===== config.mk =====
export PLATFORM = ihp-sg13g2
export DESIGN_NAME = db_matcher
export DESIGN_NICKNAME = d
export VERILOG_FILES = /design/src/rtl/db_pkg.sv /design/src/rtl/db_sad_lanes.sv /design/src/rtl/db_matcher.sv
export SDC_FILE = /design/constraint.sdc
export NUM_CORES = 1
export LEC_CHECK = 0
export BUFFER_PORTS_ARGS = -buffer_cell sg13g2_buf_2
export CAP_MARGIN = 5
export CORE_MARGIN = 24
export CORE_UTILIZATION = 45
export CTS_CLUSTER_DIAMETER = 150
export CTS_CLUSTER_SIZE = 8
export DETAILED_ROUTE_END_ITERATION = 10
export GPL_TIMING_DRIVEN = 0
export PLACE_DENSITY = 0.66
export SLEW_MARGIN = 15
export SYNTH_ARGS = -nofsm -noshare
export SYNTH_HDL_FRONTEND = slang
export SYNTH_SLANG_ARGS = --single-unit

===== constraint.sdc =====
create_clock -name clk -period 4.8 [get_ports clk]
set_input_delay 0.24 -clock clk [delete_from_list [all_inputs] [get_ports clk]]
set_output_delay 0.24 -clock clk [all_outputs]
set_load 0.01 [all_outputs]

===== src/rtl/db_pkg.sv =====
// Shared definitions for the descriptor matcher: database geometry,
// accumulator width, FSM state encoding and the byte absolute-difference helper.
package db_pkg;

    localparam int unsigned DB_BYTES = 36;
    localparam int unsigned BYTE_W   = 8;
    localparam int unsigned SAD_W    = 14;
    // Group counter width; covers up to 36 groups when LANES = 1.
    localparam int unsigned CNT_W    = 6;

    typedef enum logic [1:0] {
        IDLE,
        LOAD,
        ACCUM,
        DONE
    } state_t;

    // Unsigned absolute difference of two bytes; always fits in a byte.
    function automatic logic [BYTE_W-1:0] abs_diff(
        input logic [BYTE_W-1:0] a,
        input logic [BYTE_W-1:0] b
    );
        return (a >= b) ? (a - b) : (b - a);
    endfunction

endpackage


===== src/rtl/db_sad_lanes.sv =====
// Combinational sum of absolute differences over one LANES-byte group.
module db_sad_lanes
    import db_pkg::*;
#(
    parameter int unsigned LANES = 4
) (
    input  logic [LANES*BYTE_W-1:0] feat_grp,
    input  logic [LANES*BYTE_W-1:0] db_grp,
    output logic [SAD_W-1:0]        sad
);

    // Add the per-byte absolute differences across all lanes.
    always_comb begin
        sad = '0;
        for (int unsigned k = 0; k < LANES; k++) begin
            sad = sad + SAD_W'(abs_diff(feat_grp[k*BYTE_W +: BYTE_W],
                                        db_grp[k*BYTE_W +: BYTE_W]));
        end
    end

endmodule


===== src/rtl/db_matcher.sv =====
// Sequential descriptor matcher: latches a 36-byte candidate on start, reads
// the reference database vector once, accumulates SAD over LANES bytes per
// cycle (byte 35 downward) and reports matched = (SAD <= THRESH).
// Optional feature macro: DBMATCH_EARLY_EXIT_EN -- finish as soon as the
// running SAD exceeds THRESH, reporting the partial sum.
module db_matcher
    import db_pkg::*;
#(
    parameter int unsigned LANES  = 4,
    parameter int unsigned THRESH = 1024
) (
    input  logic                         clk,
    input  logic                         reset,
    input  logic                         start,
    input  logic [DB_BYTES*BYTE_W-1:0]   featValue,
    output logic                         matReaden,
    input  logic [DB_BYTES*BYTE_W-1:0]   dbValue,
    output logic                         busy,
    output logic                         done,
    output logic                         matched,
    output logic [SAD_W-1:0]             sadValue
);

    localparam int unsigned       VEC_W    = DB_BYTES * BYTE_W;
    localparam int unsigned       GRP_W    = LANES * BYTE_W;
    localparam int unsigned       GROUPS   = DB_BYTES / LANES;
    localparam logic [CNT_W-1:0]  LAST_GRP = CNT_W'(GROUPS - 1);
    localparam logic [SAD_W-1:0]  THRESH_V = SAD_W'(THRESH);

    state_t             state_q, state_d;
    logic [VEC_W-1:0]   feat_q, feat_d;
    logic [VEC_W-1:0]   db_q, db_d;
    logic [SAD_W-1:0]   sum_q, sum_d;
    logic [CNT_W-1:0]   grp_q, grp_d;
    logic               matreaden_q, matreaden_d;
    logic               busy_q, busy_d;
    logic               done_q, done_d;
    logic               matched_q, matched_d;
    logic [SAD_W-1:0]   sad_q, sad_d;

    logic [SAD_W-1:0]   lane_sad;
    logic [SAD_W-1:0]   sum_upd;
    logic               last_step;

    // The operand vectors shift up by one group per ACCUM cycle, so the
    // current group always sits in the top bytes; this avoids a wide
    // variable-index mux over the 288-bit vectors.
    db_sad_lanes #(
        .LANES (LANES)
    ) u_sad_lanes (
        .feat_grp (feat_q[VEC_W-1 -: GRP_W]),
        .db_grp   (db_q[VEC_W-1 -: GRP_W]),
        .sad      (lane_sad)
    );

    // Running sum including the group presented this cycle, and whether
    // this ACCUM cycle is the final one.
    always_comb begin
        sum_upd   = sum_q + lane_sad;
        last_step = (grp_q == LAST_GRP);
`ifdef DBMATCH_EARLY_EXIT_EN
        if (sum_upd > THRESH_V) begin
            last_step = 1'b1;
        end
`endif
    end

    // Next-state and registered-output computation for the matcher FSM.
    always_comb begin
        state_d     = state_q;
        feat_d      = feat_q;
        db_d        = db_q;
        sum_d       = sum_q;
        grp_d       = grp_q;
        matreaden_d = 1'b0;
        busy_d      = busy_q;
        done_d      = 1'b0;
        matched_d   = matched_q;
        sad_d       = sad_q;

        case (state_q)
            IDLE: begin
                if (start) begin
                    feat_d      = featValue;
                    sum_d       = '0;
                    grp_d       = '0;
                    matched_d   = 1'b0;
                    sad_d       = '0;
                    matreaden_d = 1'b1;
                    busy_d      = 1'b1;
                    state_d     = LOAD;
                end
            end
            LOAD: begin
                db_d    = dbValue;
                state_d = ACCUM;
            end
            ACCUM: begin
                sum_d  = sum_upd;
                feat_d = feat_q << GRP_W;
                db_d   = db_q << GRP_W;
                grp_d  = grp_q + CNT_W'(1);
                if (last_step) begin
                    done_d    = 1'b1;
                    matched_d = (sum_upd <= THRESH_V);
                    sad_d     = sum_upd;
                    state_d   = DONE;
                end
            end
            DONE: begin
                busy_d  = 1'b0;
                state_d = IDLE;
            end
            default: begin
                busy_d  = 1'b0;
                state_d = IDLE;
            end
        endcase
    end

    // State and output registers with synchronous active-high reset.
    always_ff @(posedge clk) begin
        if (reset) begin
            state_q     <= IDLE;
            feat_q      <= '0;
            db_q        <= '0;
            sum_q       <= '0;
            grp_q       <= '0;
            matreaden_q <= 1'b0;
            busy_q      <= 1'b0;
            done_q      <= 1'b0;
            matched_q   <= 1'b0;
            sad_q       <= '0;
        end else begin
            state_q     <= state_d;
            feat_q      <= feat_d;
            db_q        <= db_d;
            sum_q       <= sum_d;
            grp_q       <= grp_d;
            matreaden_q <= matreaden_d;
            busy_q      <= busy_d;
            done_q      <= done_d;
            matched_q   <= matched_d;
            sad_q       <= sad_d;
        end
    end

    assign matReaden = matreaden_q;
    assign busy      = busy_q;
    assign done      = done_q;
    assign matched   = matched_q;
    assign sadValue  = sad_q;

endmodule

==> reports/results.ini, run 1 <==
[status]
outcome = finished, violations left
violations = max-fanout violations

[floorplanning]
die_x_um = 435
taps = 0
ios = 597
die_h_um = 435
dieArea_um2 = 189000
rows = 101
start_util_pct = 45.7
core-area_um2 = 148000

[drt]
drt_iter0_drc = 2229
antenna_left = 0
wl_per_cell_um = 32.5
vias = 36300
drcViolationCount = 0
wirelength_mm = 205
first_pass_iters = 5
vias_per_cell = 5.74

[synthesis]
ys_top_cells_by_area = dfrbpq_1, a21oi_1, nor2_1
synth-compound-area-share_pct = 19.1
netlist_instances = 4698
syn_avg_cell_area_um2 = 14.4
synthXorXnorAreaFrac_pct = 1.89
synth_commonest_cells = a21oi_1, nor2_1, nand2_1
yosysTopAreaCell = dfrbpq_1
synth.distinct_cells = 37
synth_top_area_share_pct = 44.7
synth_comb_area_leader = simple AND/OR/NAND/NOR gates
synth.most_common_cell = a21oi_1
synth_seq_area_share_pct = 44.7
syn_area_um2 = 67500
synth_warnings = 1
ys_seq_elements = 616
yosys-mux-area-fraction_pct = 7.10
synthSimpleGateAreaFrac_pct = 20.9
ys.flop_type = dfrbpq_1

[clock_tree]
ctsLongestPathBuffers = 3
cts_max_level = 4
root_buffer = buf_16
cts_tree = done
path_clk_slew_ns = 0.03
cts_buffers = 94
numClockSinks = 616
insertion_delay_ns = 0.35

[sta]
period_minus_slack_ns = 4.54
maxClockFrequency_mhz = 220
setup_tns_ns = 0
final_max_slew_viol_count = 0
slew_headroom_pct = 77.2
rsz0062_at_grt = no
setup_viol = 0
fin_skew_ns = 0.0129
hold_viol = 0
worst_pin_slew_ns = 0.571
min_period_over_period_pct = 94.6
drv_fanout = 2

[critical_path]
cpMostUsedCell = a221oi_1
critPathKind = reg2reg
cp_max_fo = 8
worstSetupEndpointType = flop
crit_path_start_kind = flop
crit_arrival_ns = 4.77
crit_slowest_cell = a221oi_1
slowest_delay_ns = 0.23
r2r_cells = 34
cp.required_ns = 5.03

[worst_hold_path]
hold_path_class = in2reg
holdPathStages = 3

[final_layout]
area_growth_pct = 24.5
n_fill_cell = 8414
drive_gt1_share_pct = 12.1
nNetsFinal = 6893
finalNonFillerCells = 6316

[global_routing]
grt_pass1_wl_mm = 289
grt_max_degree = 17
grt_overflow = 0
antenna_found_initial = 1
grt_usage_pct = 13.6
grt_pass1_vias = 37100

[power_and_ir_drop]
p_per_area_nw_per_um2 = 195
peakVddDrop_v = 0.00788
cellLeakagePower_nw = 4360

[placement]
place_congestion = 0.580
port_buffers = 594
hpwl_mm = 174
dp_cells = 6208

[job]
maxCapViolations = 0

## layer usage
layer	wire length [µm]	vias up	global-route usage, %
Metal1	-	18800	-
Metal5	41	-	0
Metal4	8660	10	0.563
Metal3	96600	901	23.3
Metal2	99800	16500	31.1
## layout make-up
| class | count | area [µm²] | area share, % |
|---|---|---|---|
| Tie cell | 616 | 4470 | 5.32 |
| Timing Repair Buffer | 905 | 7680 | 9.14 |
| Inverter | 87 | 474 | 0.563 |
| Antenna cell | 1 | 5.44 | 0.00648 |
| Buffer | 465 | 3710 | 4.41 |
| Clock buffer | 97 | 4400 | 5.24 |
| Multi-Input combinational cell | 3529 | 33100 | 39.4 |
| Sequential cell | 616 | 30200 | 35.9 |
## logic make-up after synthesis
logic type	Yosys count
AO/OA/AOI/OAI	1379
XOR/XNOR	88
buffers and inverters	552
flip-flops	616
multiplexers	264
other	1
AND/OR/NAND/NOR	1798
## metrics by stage
step	instance area [µm²]	hold WS [ns]	power, W	util (%)	worst slack (ns)
after global routing	84000	0.000985	0.0170	56.9	0.0146
after detailed placement	79500	0.279	0.0118	53.8	0.219
after CTS	84000	0.00344	0.0163	56.8	0.195
after floorplan	72000	0.278	0.0106	-	1.01
final	84000	0.0891	0.0164	56.9	0.258
after global placement	77300	0.276	0.0116	52.4	0.583
## registers in the layout, summed over array words and instances, names as in the netlist
signal and cells:
state_q 2, busy 1, feat_q 288, db_q 288
matched 1, matReaden 1, sadValue 14, sum_q 14
grp_q 6, done 1
## critical path: cells and delay by family, from the launching register on
kind                      cells  cell delay (ns)
AOI/OAI and AO/OA            12             1.68
buffers and inverters        11             1.09
and+or+nand+nor               8             1.06
xor gates and xnor gates      2             0.28
DFF                           1             0.16
muxes                         1             0.15
## path summary, 6_finish.rpt
check                      end  slack (ns)          from
setup / recovery       matched        0.26     db_q[261]
hold / removal       feat_q[8]        0.09  featValue[8]
setup reg to reg       matched        0.26     db_q[261]
hold reg to reg   sadValue[12]        0.28  sadValue[12]
## report_power, final
group	switching [W]	internal [W]	total (W)
Clock	0.00164	0.00294	0.00458
Sequential	0.000121	0.00741	0.00753
Combinational	0.00255	0.00172	0.00426
Total	0.00431	0.0121	0.0164
## cell usage in the layout (no fill, tap or decap), types with 30 or more instances in the layout
cell,n
tiehi,616
dfrbpq_1,616
a22oi_1,66
a21oi_1,1124
nor2_1,665
nand2_1,643
buf_16,98
mux2_1,264
o21ai_1,126
inv_1,87
xnor2_1,60
nand2b_1,45
nor2b_1,303
buf_1,719
a221oi_1,30
buf_2,626
and2_1,33
## repair_timing
item / in CTS / in global routing
hold endpoints to repair: 2 / 1
endpoints found under the setup margin: 0 / 11
hold buffers: 2 / 1
resized for setup: 0 / 3
setup buffers: 0 / 4
Note: power is estimated with default switching activity, not from simulation.
==> run 2: changes to the inputs <==
- ABC_AREA: not set -> 1
- PLACE_DENSITY: 0.66 -> 0.67
==> reports/results.ini, run 2 <==
[final_layout]
insertedDiodeCount = 0  ; -1
area_growth_pct = 28.3
layout_common_cells = dfrbpq_1, tiehi, a21oi_1
design_area_um2 = 73900  ; -12%
drive_gt1_share_pct = 15.1  ; +2.9 points
nNetsFinal = 5822  ; -16%
n_fill_cell = 7071  ; -16%
top_regs = db_q: 288 flops, feat_q: 288 flops

[sta]
maxClockFrequency_mhz = 254  ; +15%
rsz0062_at_grt = no
fin_skew_ns = 0.0116  ; -0.00136 ns
min_period_over_period_pct = 82.1  ; -12 points
hold_viol = 0  ; unchanged
setup_tns_ns = 0  ; unchanged
slew_headroom_pct = 82.2  ; +5.0 points
setup_viol = 0  ; unchanged
final_max_slew_viol_count = 0  ; unchanged
drv_fanout = 1  ; -1
worst_pin_slew_ns = 0.447  ; -0.124 ns
period_minus_slack_ns = 3.94  ; -0.600 ns
hold_ws_ns = 0.100  ; +0.0113 ns

[floorplanning]
dieArea_um2 = 165000  ; -13%
taps = 0  ; unchanged
ios = 597  ; unchanged
rows = 94  ; -6.9%
die_h_um = 406  ; -6.8%
start_util_pct = 45.3  ; -0.35 points
die_x_um = 406  ; -6.8%
core-area_um2 = 127000  ; -14%

[global_routing]
antenna_found_initial = 1  ; unchanged
grt_pass1_wl_mm = 241  ; -17%
grt_pass1_vias = 31300  ; -16%
grt_usage_pct = 13.1  ; -0.51 points
grt_overflow = 0  ; unchanged
grt_max_degree = 17  ; unchanged

[placement]
hpwl_mm = 145  ; -17%
port_buffers = 595  ; +0.17%
post_dp_cell_area_um2 = 69500  ; -13%
place_congestion = 0.576  ; -0.78%

[synthesis]
yosysTopAreaCell = dfrbpq_1
syn_avg_cell_area_um2 = 15.8  ; +9.8%
synth_warnings = 1  ; unchanged
synth.distinct_cells = 30  ; -19%
synth_seq_area_share_pct = 52.4  ; +7.7 points
synth.most_common_cell = dfrbpq_1
syn_area_um2 = 57600  ; -15%
ys_top_cells_by_area = dfrbpq_1, a21oi_1, nor2b_1
synth_commonest_cells = dfrbpq_1, a21oi_1, nor2b_1
netlist_instances = 3653  ; -22%
synth_top_area_share_pct = 52.4  ; +7.7 points
ys_seq_elements = 616  ; unchanged
ys.flop_type = dfrbpq_1

[drt]
wirelength_mm = 170  ; -17%
drt_iter0_drc = 2164  ; -2.9%
antenna_left = 0  ; unchanged
vias_per_cell = 5.79  ; +0.76%
drcViolationCount = 0  ; unchanged
first_pass_iters = 5  ; unchanged
metal2Wirelength_mm = 85.7  ; -14%
routed-wl-metal4_mm = 7.03  ; -19%
vias = 30400  ; -16%
dr_wl_metal3_mm = 77.5  ; -20%
wl_per_cell_um = 32.5  ; about the same

[critical_path]
crit_slowest_cell = dfrbpq_1
crit_arrival_ns = 4.16  ; -0.61 ns
cp.required_ns = 5.01  ; -0.02 ns
crit_path_start_kind = flop
slowest_delay_ns = 0.24  ; about the same
cpMostUsedCell = nand2_2
critPathKind = reg2reg
cp_max_fo = 8  ; unchanged
worstSetupEndpointType = flop

[clock_tree]
insertion_delay_ns = 0.34  ; about the same
numClockSinks = 616  ; unchanged
cts_buffers = 94  ; unchanged
cts_resized = 0  ; unchanged
cts_hold_buffers = 0  ; -2
path_clk_slew_ns = 0.02  ; about the same
cts_max_level = 4  ; unchanged
root_buffer = buf_16
post-cts-setup-buffers = 0  ; unchanged
ctsLongestPathBuffers = 3  ; unchanged
cts_tree = done

[status]
violations = max-fanout violations
outcome = finished, violations left

[power_and_ir_drop]
total_power_w = 0.0151  ; -7.5%
cellLeakagePower_nw = 3680  ; -16%
p_per_area_nw_per_um2 = 205  ; +5.1%
peakVddDrop_v = 0.0104  ; +31%

[job]
maxCapViolations = 0  ; unchanged

[worst_hold_path]
hold_path_class = in2reg

-- run 2: final cells by class --
type                    count  area (µm²)  share of cell area, %
clock buffers              97        4400                   5.95
inverters                 157         891                   1.20
flip-flops and latches    616       30200                   40.8
repair buffers            879        7460                   10.1
tie cells                 616        4470                   6.05
multi-input cells        2578       24300                   32.8
plain buffers             301        2290                   3.10
-- run 2: logic make-up after synthesis --
logic type,after synthesis,share of synthesized area [%]
muxes,1,0.0315
buffers and inverters,458,5.52
other,1,0.0126
AOI/OAI and AO/OA,1263,22.4
xor gates and xnor gates,50,1.26
DFF,616,52.4
and+or+nand+nor,1264,18.4
-- run 2: power by group --
group	switching, W	internal, W
registers	0.000176	0.00747
logic	0.00177	0.00122
clock network	0.00157	0.00293
total	0.00352	0.0116
-- run 2: layer usage --
layer / GRT usage (%) / part of all wire [%]
Metal3: 21.6 / 46
Metal2: 31.0 / 50
Metal5: 0 / 0.018
Metal4: 0.515 / 4.1
-- run 2: final timing paths --
| path | startpoint | endpoint | slack [ns] | cells after the start |
|---|---|---|---|---|
| max | feat_q[258] | matched | 0.86 | 42 |
| min | dbValue[19] | db_q[19] | 0.10 | 3 |
| max reg2reg | feat_q[258] | matched | 0.86 | 42 |
| min reg2reg | sadValue[4] | sadValue[4] | 0.30 | 2 |
-- run 2: per-stage QoR --
| stage | util [%] | cells | worst slack, ns |
|---|---|---|---|
| floorplan | - | 4268 | 1.65 |
| detailed placement | 54.7 | 5147 | 0.926 |
| global placement | 53.1 | 4863 | 1.14 |
| CTS | 58.2 | 5244 | 0.861 |
| finish | 58.2 | 5244 | 0.858 |
| global route | 58.2 | 5244 | 0.427 |
-- run 2: critical path: cells and delay by family (launching register included) --
kind                      cells  cell delay (ns)
AOI/OAI and AO/OA             1             0.15
xor gates and xnor gates      4             0.69
and+or+nand+nor              32             2.27
buffers and inverters         5             0.45
DFF                           1             0.24
==> run 3: changes to the inputs <==
- ABC_AREA: 1 -> 0
- PLACE_DENSITY: 0.67 -> 0.66
- clock period: 4.8 -> 4.1 ns (I/O delays scaled with it)
==> reports/results.ini, run 3 (same netlist as run 1, synthesis figures left out) <==
[status]
outcome = finished, violations left
violations = max-fanout violations, negative setup slack

[sta]
setup_ws_ns = -0.104  ; -0.962 ns
min_period_over_period_pct = 103  ; +20 points
hold_viol = 0  ; unchanged
fin_skew_ns = 0.0137  ; +0.00208 ns
slew_headroom_pct = 77.1  ; -5.0 points
worst_pin_slew_ns = 0.573  ; +0.126 ns
final_max_slew_viol_count = 0  ; unchanged
setup_tns_ns = -0.596  ; -0.596 ns
maxClockFrequency_mhz = 238  ; -6.2%
period_minus_slack_ns = 4.20  ; +0.262 ns
hold_ws_ns = 0.0818  ; -0.0187 ns
drv_fanout = 1  ; unchanged
rsz0062_at_grt = yes
setup_viol = 11  ; +11

[final_layout]
top_regs = db_q: 288 flops, feat_q: 288 flops
nNetsFinal = 6952  ; +19%
final_common_cell = a21oi_1
area_growth_pct = 25.8
layout_common_cells = a21oi_1, buf_1, nor2_1
insertedDiodeCount = 0  ; unchanged
finalNonFillerCells = 6374  ; +22%
drive_gt1_share_pct = 12.4  ; -2.7 points

[floorplanning]
ios = 597  ; unchanged
rows = 101  ; +7.4%
start_util_pct = 45.7  ; +0.35 points
taps = 0  ; unchanged
dieArea_um2 = 189000  ; +15%
core-area_um2 = 148000  ; +16%
die_x_um = 435  ; +7.3%
die_h_um = 435  ; +7.3%

[clock_tree]
cts_max_level = 4  ; unchanged
ctsLongestPathBuffers = 3  ; unchanged
insertion_delay_ns = 0.35  ; about the same
cts_tree = done
numClockSinks = 616  ; unchanged
root_buffer = buf_16
cts_buffers = 94  ; unchanged
path_clk_slew_ns = 0.03  ; about the same

[critical_path]
crit_path_start_kind = flop
crit_slowest_cell = a221oi_1
crit_arrival_ns = 4.43  ; +0.27 ns
critPathKind = reg2reg
slowest_delay_ns = 0.23  ; about the same
cp_max_fo = 8  ; unchanged
cp.required_ns = 4.32  ; -0.69 ns
worstSetupEndpointType = flop
cpMostUsedCell = a221oi_1

[global_routing]
grt_max_degree = 17  ; unchanged
grt_usage_pct = 13.7  ; +0.61 points
antenna_found_initial = 1  ; unchanged
grt_pass1_vias = 37300  ; +19%
grt_overflow = 0  ; unchanged
grt_pass1_wl_mm = 291  ; +21%

[power_and_ir_drop]
cellLeakagePower_nw = 4330  ; +18%
peakVddDrop_v = 0.00702  ; -32%
p_per_area_nw_per_um2 = 228  ; +11%
total_power_w = 0.0194  ; +28%

[worst_hold_path]
hold_path_class = in2reg

[placement]
pre_cts_slack_ns = -0.481  ; -1.41 ns
hpwl_mm = 174  ; +20%
place_congestion = 0.580  ; +0.78%
dp_cells = 6208  ; +21%
port_buffers = 594  ; -0.17%

[drt]
vias = 36600  ; +21%
drt_iter0_drc = 2333  ; +7.8%
vias_per_cell = 5.74  ; -0.76%
first_pass_iters = 5  ; unchanged
wl_per_cell_um = 32.4  ; -0.17%
drcViolationCount = 0  ; unchanged
antenna_left = 0  ; unchanged
wirelength_mm = 207  ; +21%

[job]
maxCapViolations = 0  ; unchanged

-- run 3: stage by stage --
| stage | area (µm²) | utilization (%) |
|---|---|---|
| CTS | 84700 | 57.4 |
| finish | 84900 | 57.5 |
| global route | 84900 | 57.5 |
| floorplan | 72000 | - |
| detailed placement | 79500 | 53.8 |
| global placement | 77300 | 52.4 |
-- run 3: metal layers --
layer / GRT usage (%) / vias up / wire length [µm]
Metal5: 0 / - / 96
Metal4: 0.708 / 10 / 9350
Metal3: 23.4 / 1005 / 96800
Metal2: 31.4 / 16700 / 100000
Metal1: - / 18900 / -
-- run 3: critical path: cells and delay by family, from the launching register on --
kind                      cells  cell delay, ns
AOI/OAI and AO/OA            14            2.00
and+or+nand+nor               6            0.85
buffers and inverters         6            0.61
muxes                         2            0.32
DFF                           1            0.18
xor gates and xnor gates      1            0.14
-- run 3: cell type report --
type                    instances  area, µm²
flip-flops and latches        616      30200
plain buffers                 458       3680
inverters                      87        474
multi-input cells            3529      33200
fillers                      8361      62800
tie cells                     616       4470
clock buffers                  97       4400
repair buffers                971       8470
-- run 3: final timing paths --
| kind | from | slack [ns] | end | cells past startpoint |
|---|---|---|---|---|
| setup / recovery | db_q[264] | -0.10 | sum_q[13] | 29 |
| hold / removal | featValue[1] | 0.08 | feat_q[1] | 3 |
| setup reg to reg | db_q[264] | -0.10 | sum_q[13] | 29 |
| hold reg to reg | sadValue[12] | 0.28 | sadValue[12] | 2 |
-- run 3: report_power, final --
group	switching (W)	total, W	internal (W)
clock	0.00192	0.00536	0.00344
sequential	0.000146	0.00882	0.00867
combinational	0.00305	0.00519	0.00215
-- run 3: repair_timing --
item / in CTS / in global routing
pin swaps: 28 / 31
hold endpoints to repair: 30 / 0
resized for setup: 25 / 14
hold buffers: 30 / 0
setup buffers: 30 / 15
setup endpoints to repair: 17 / 14
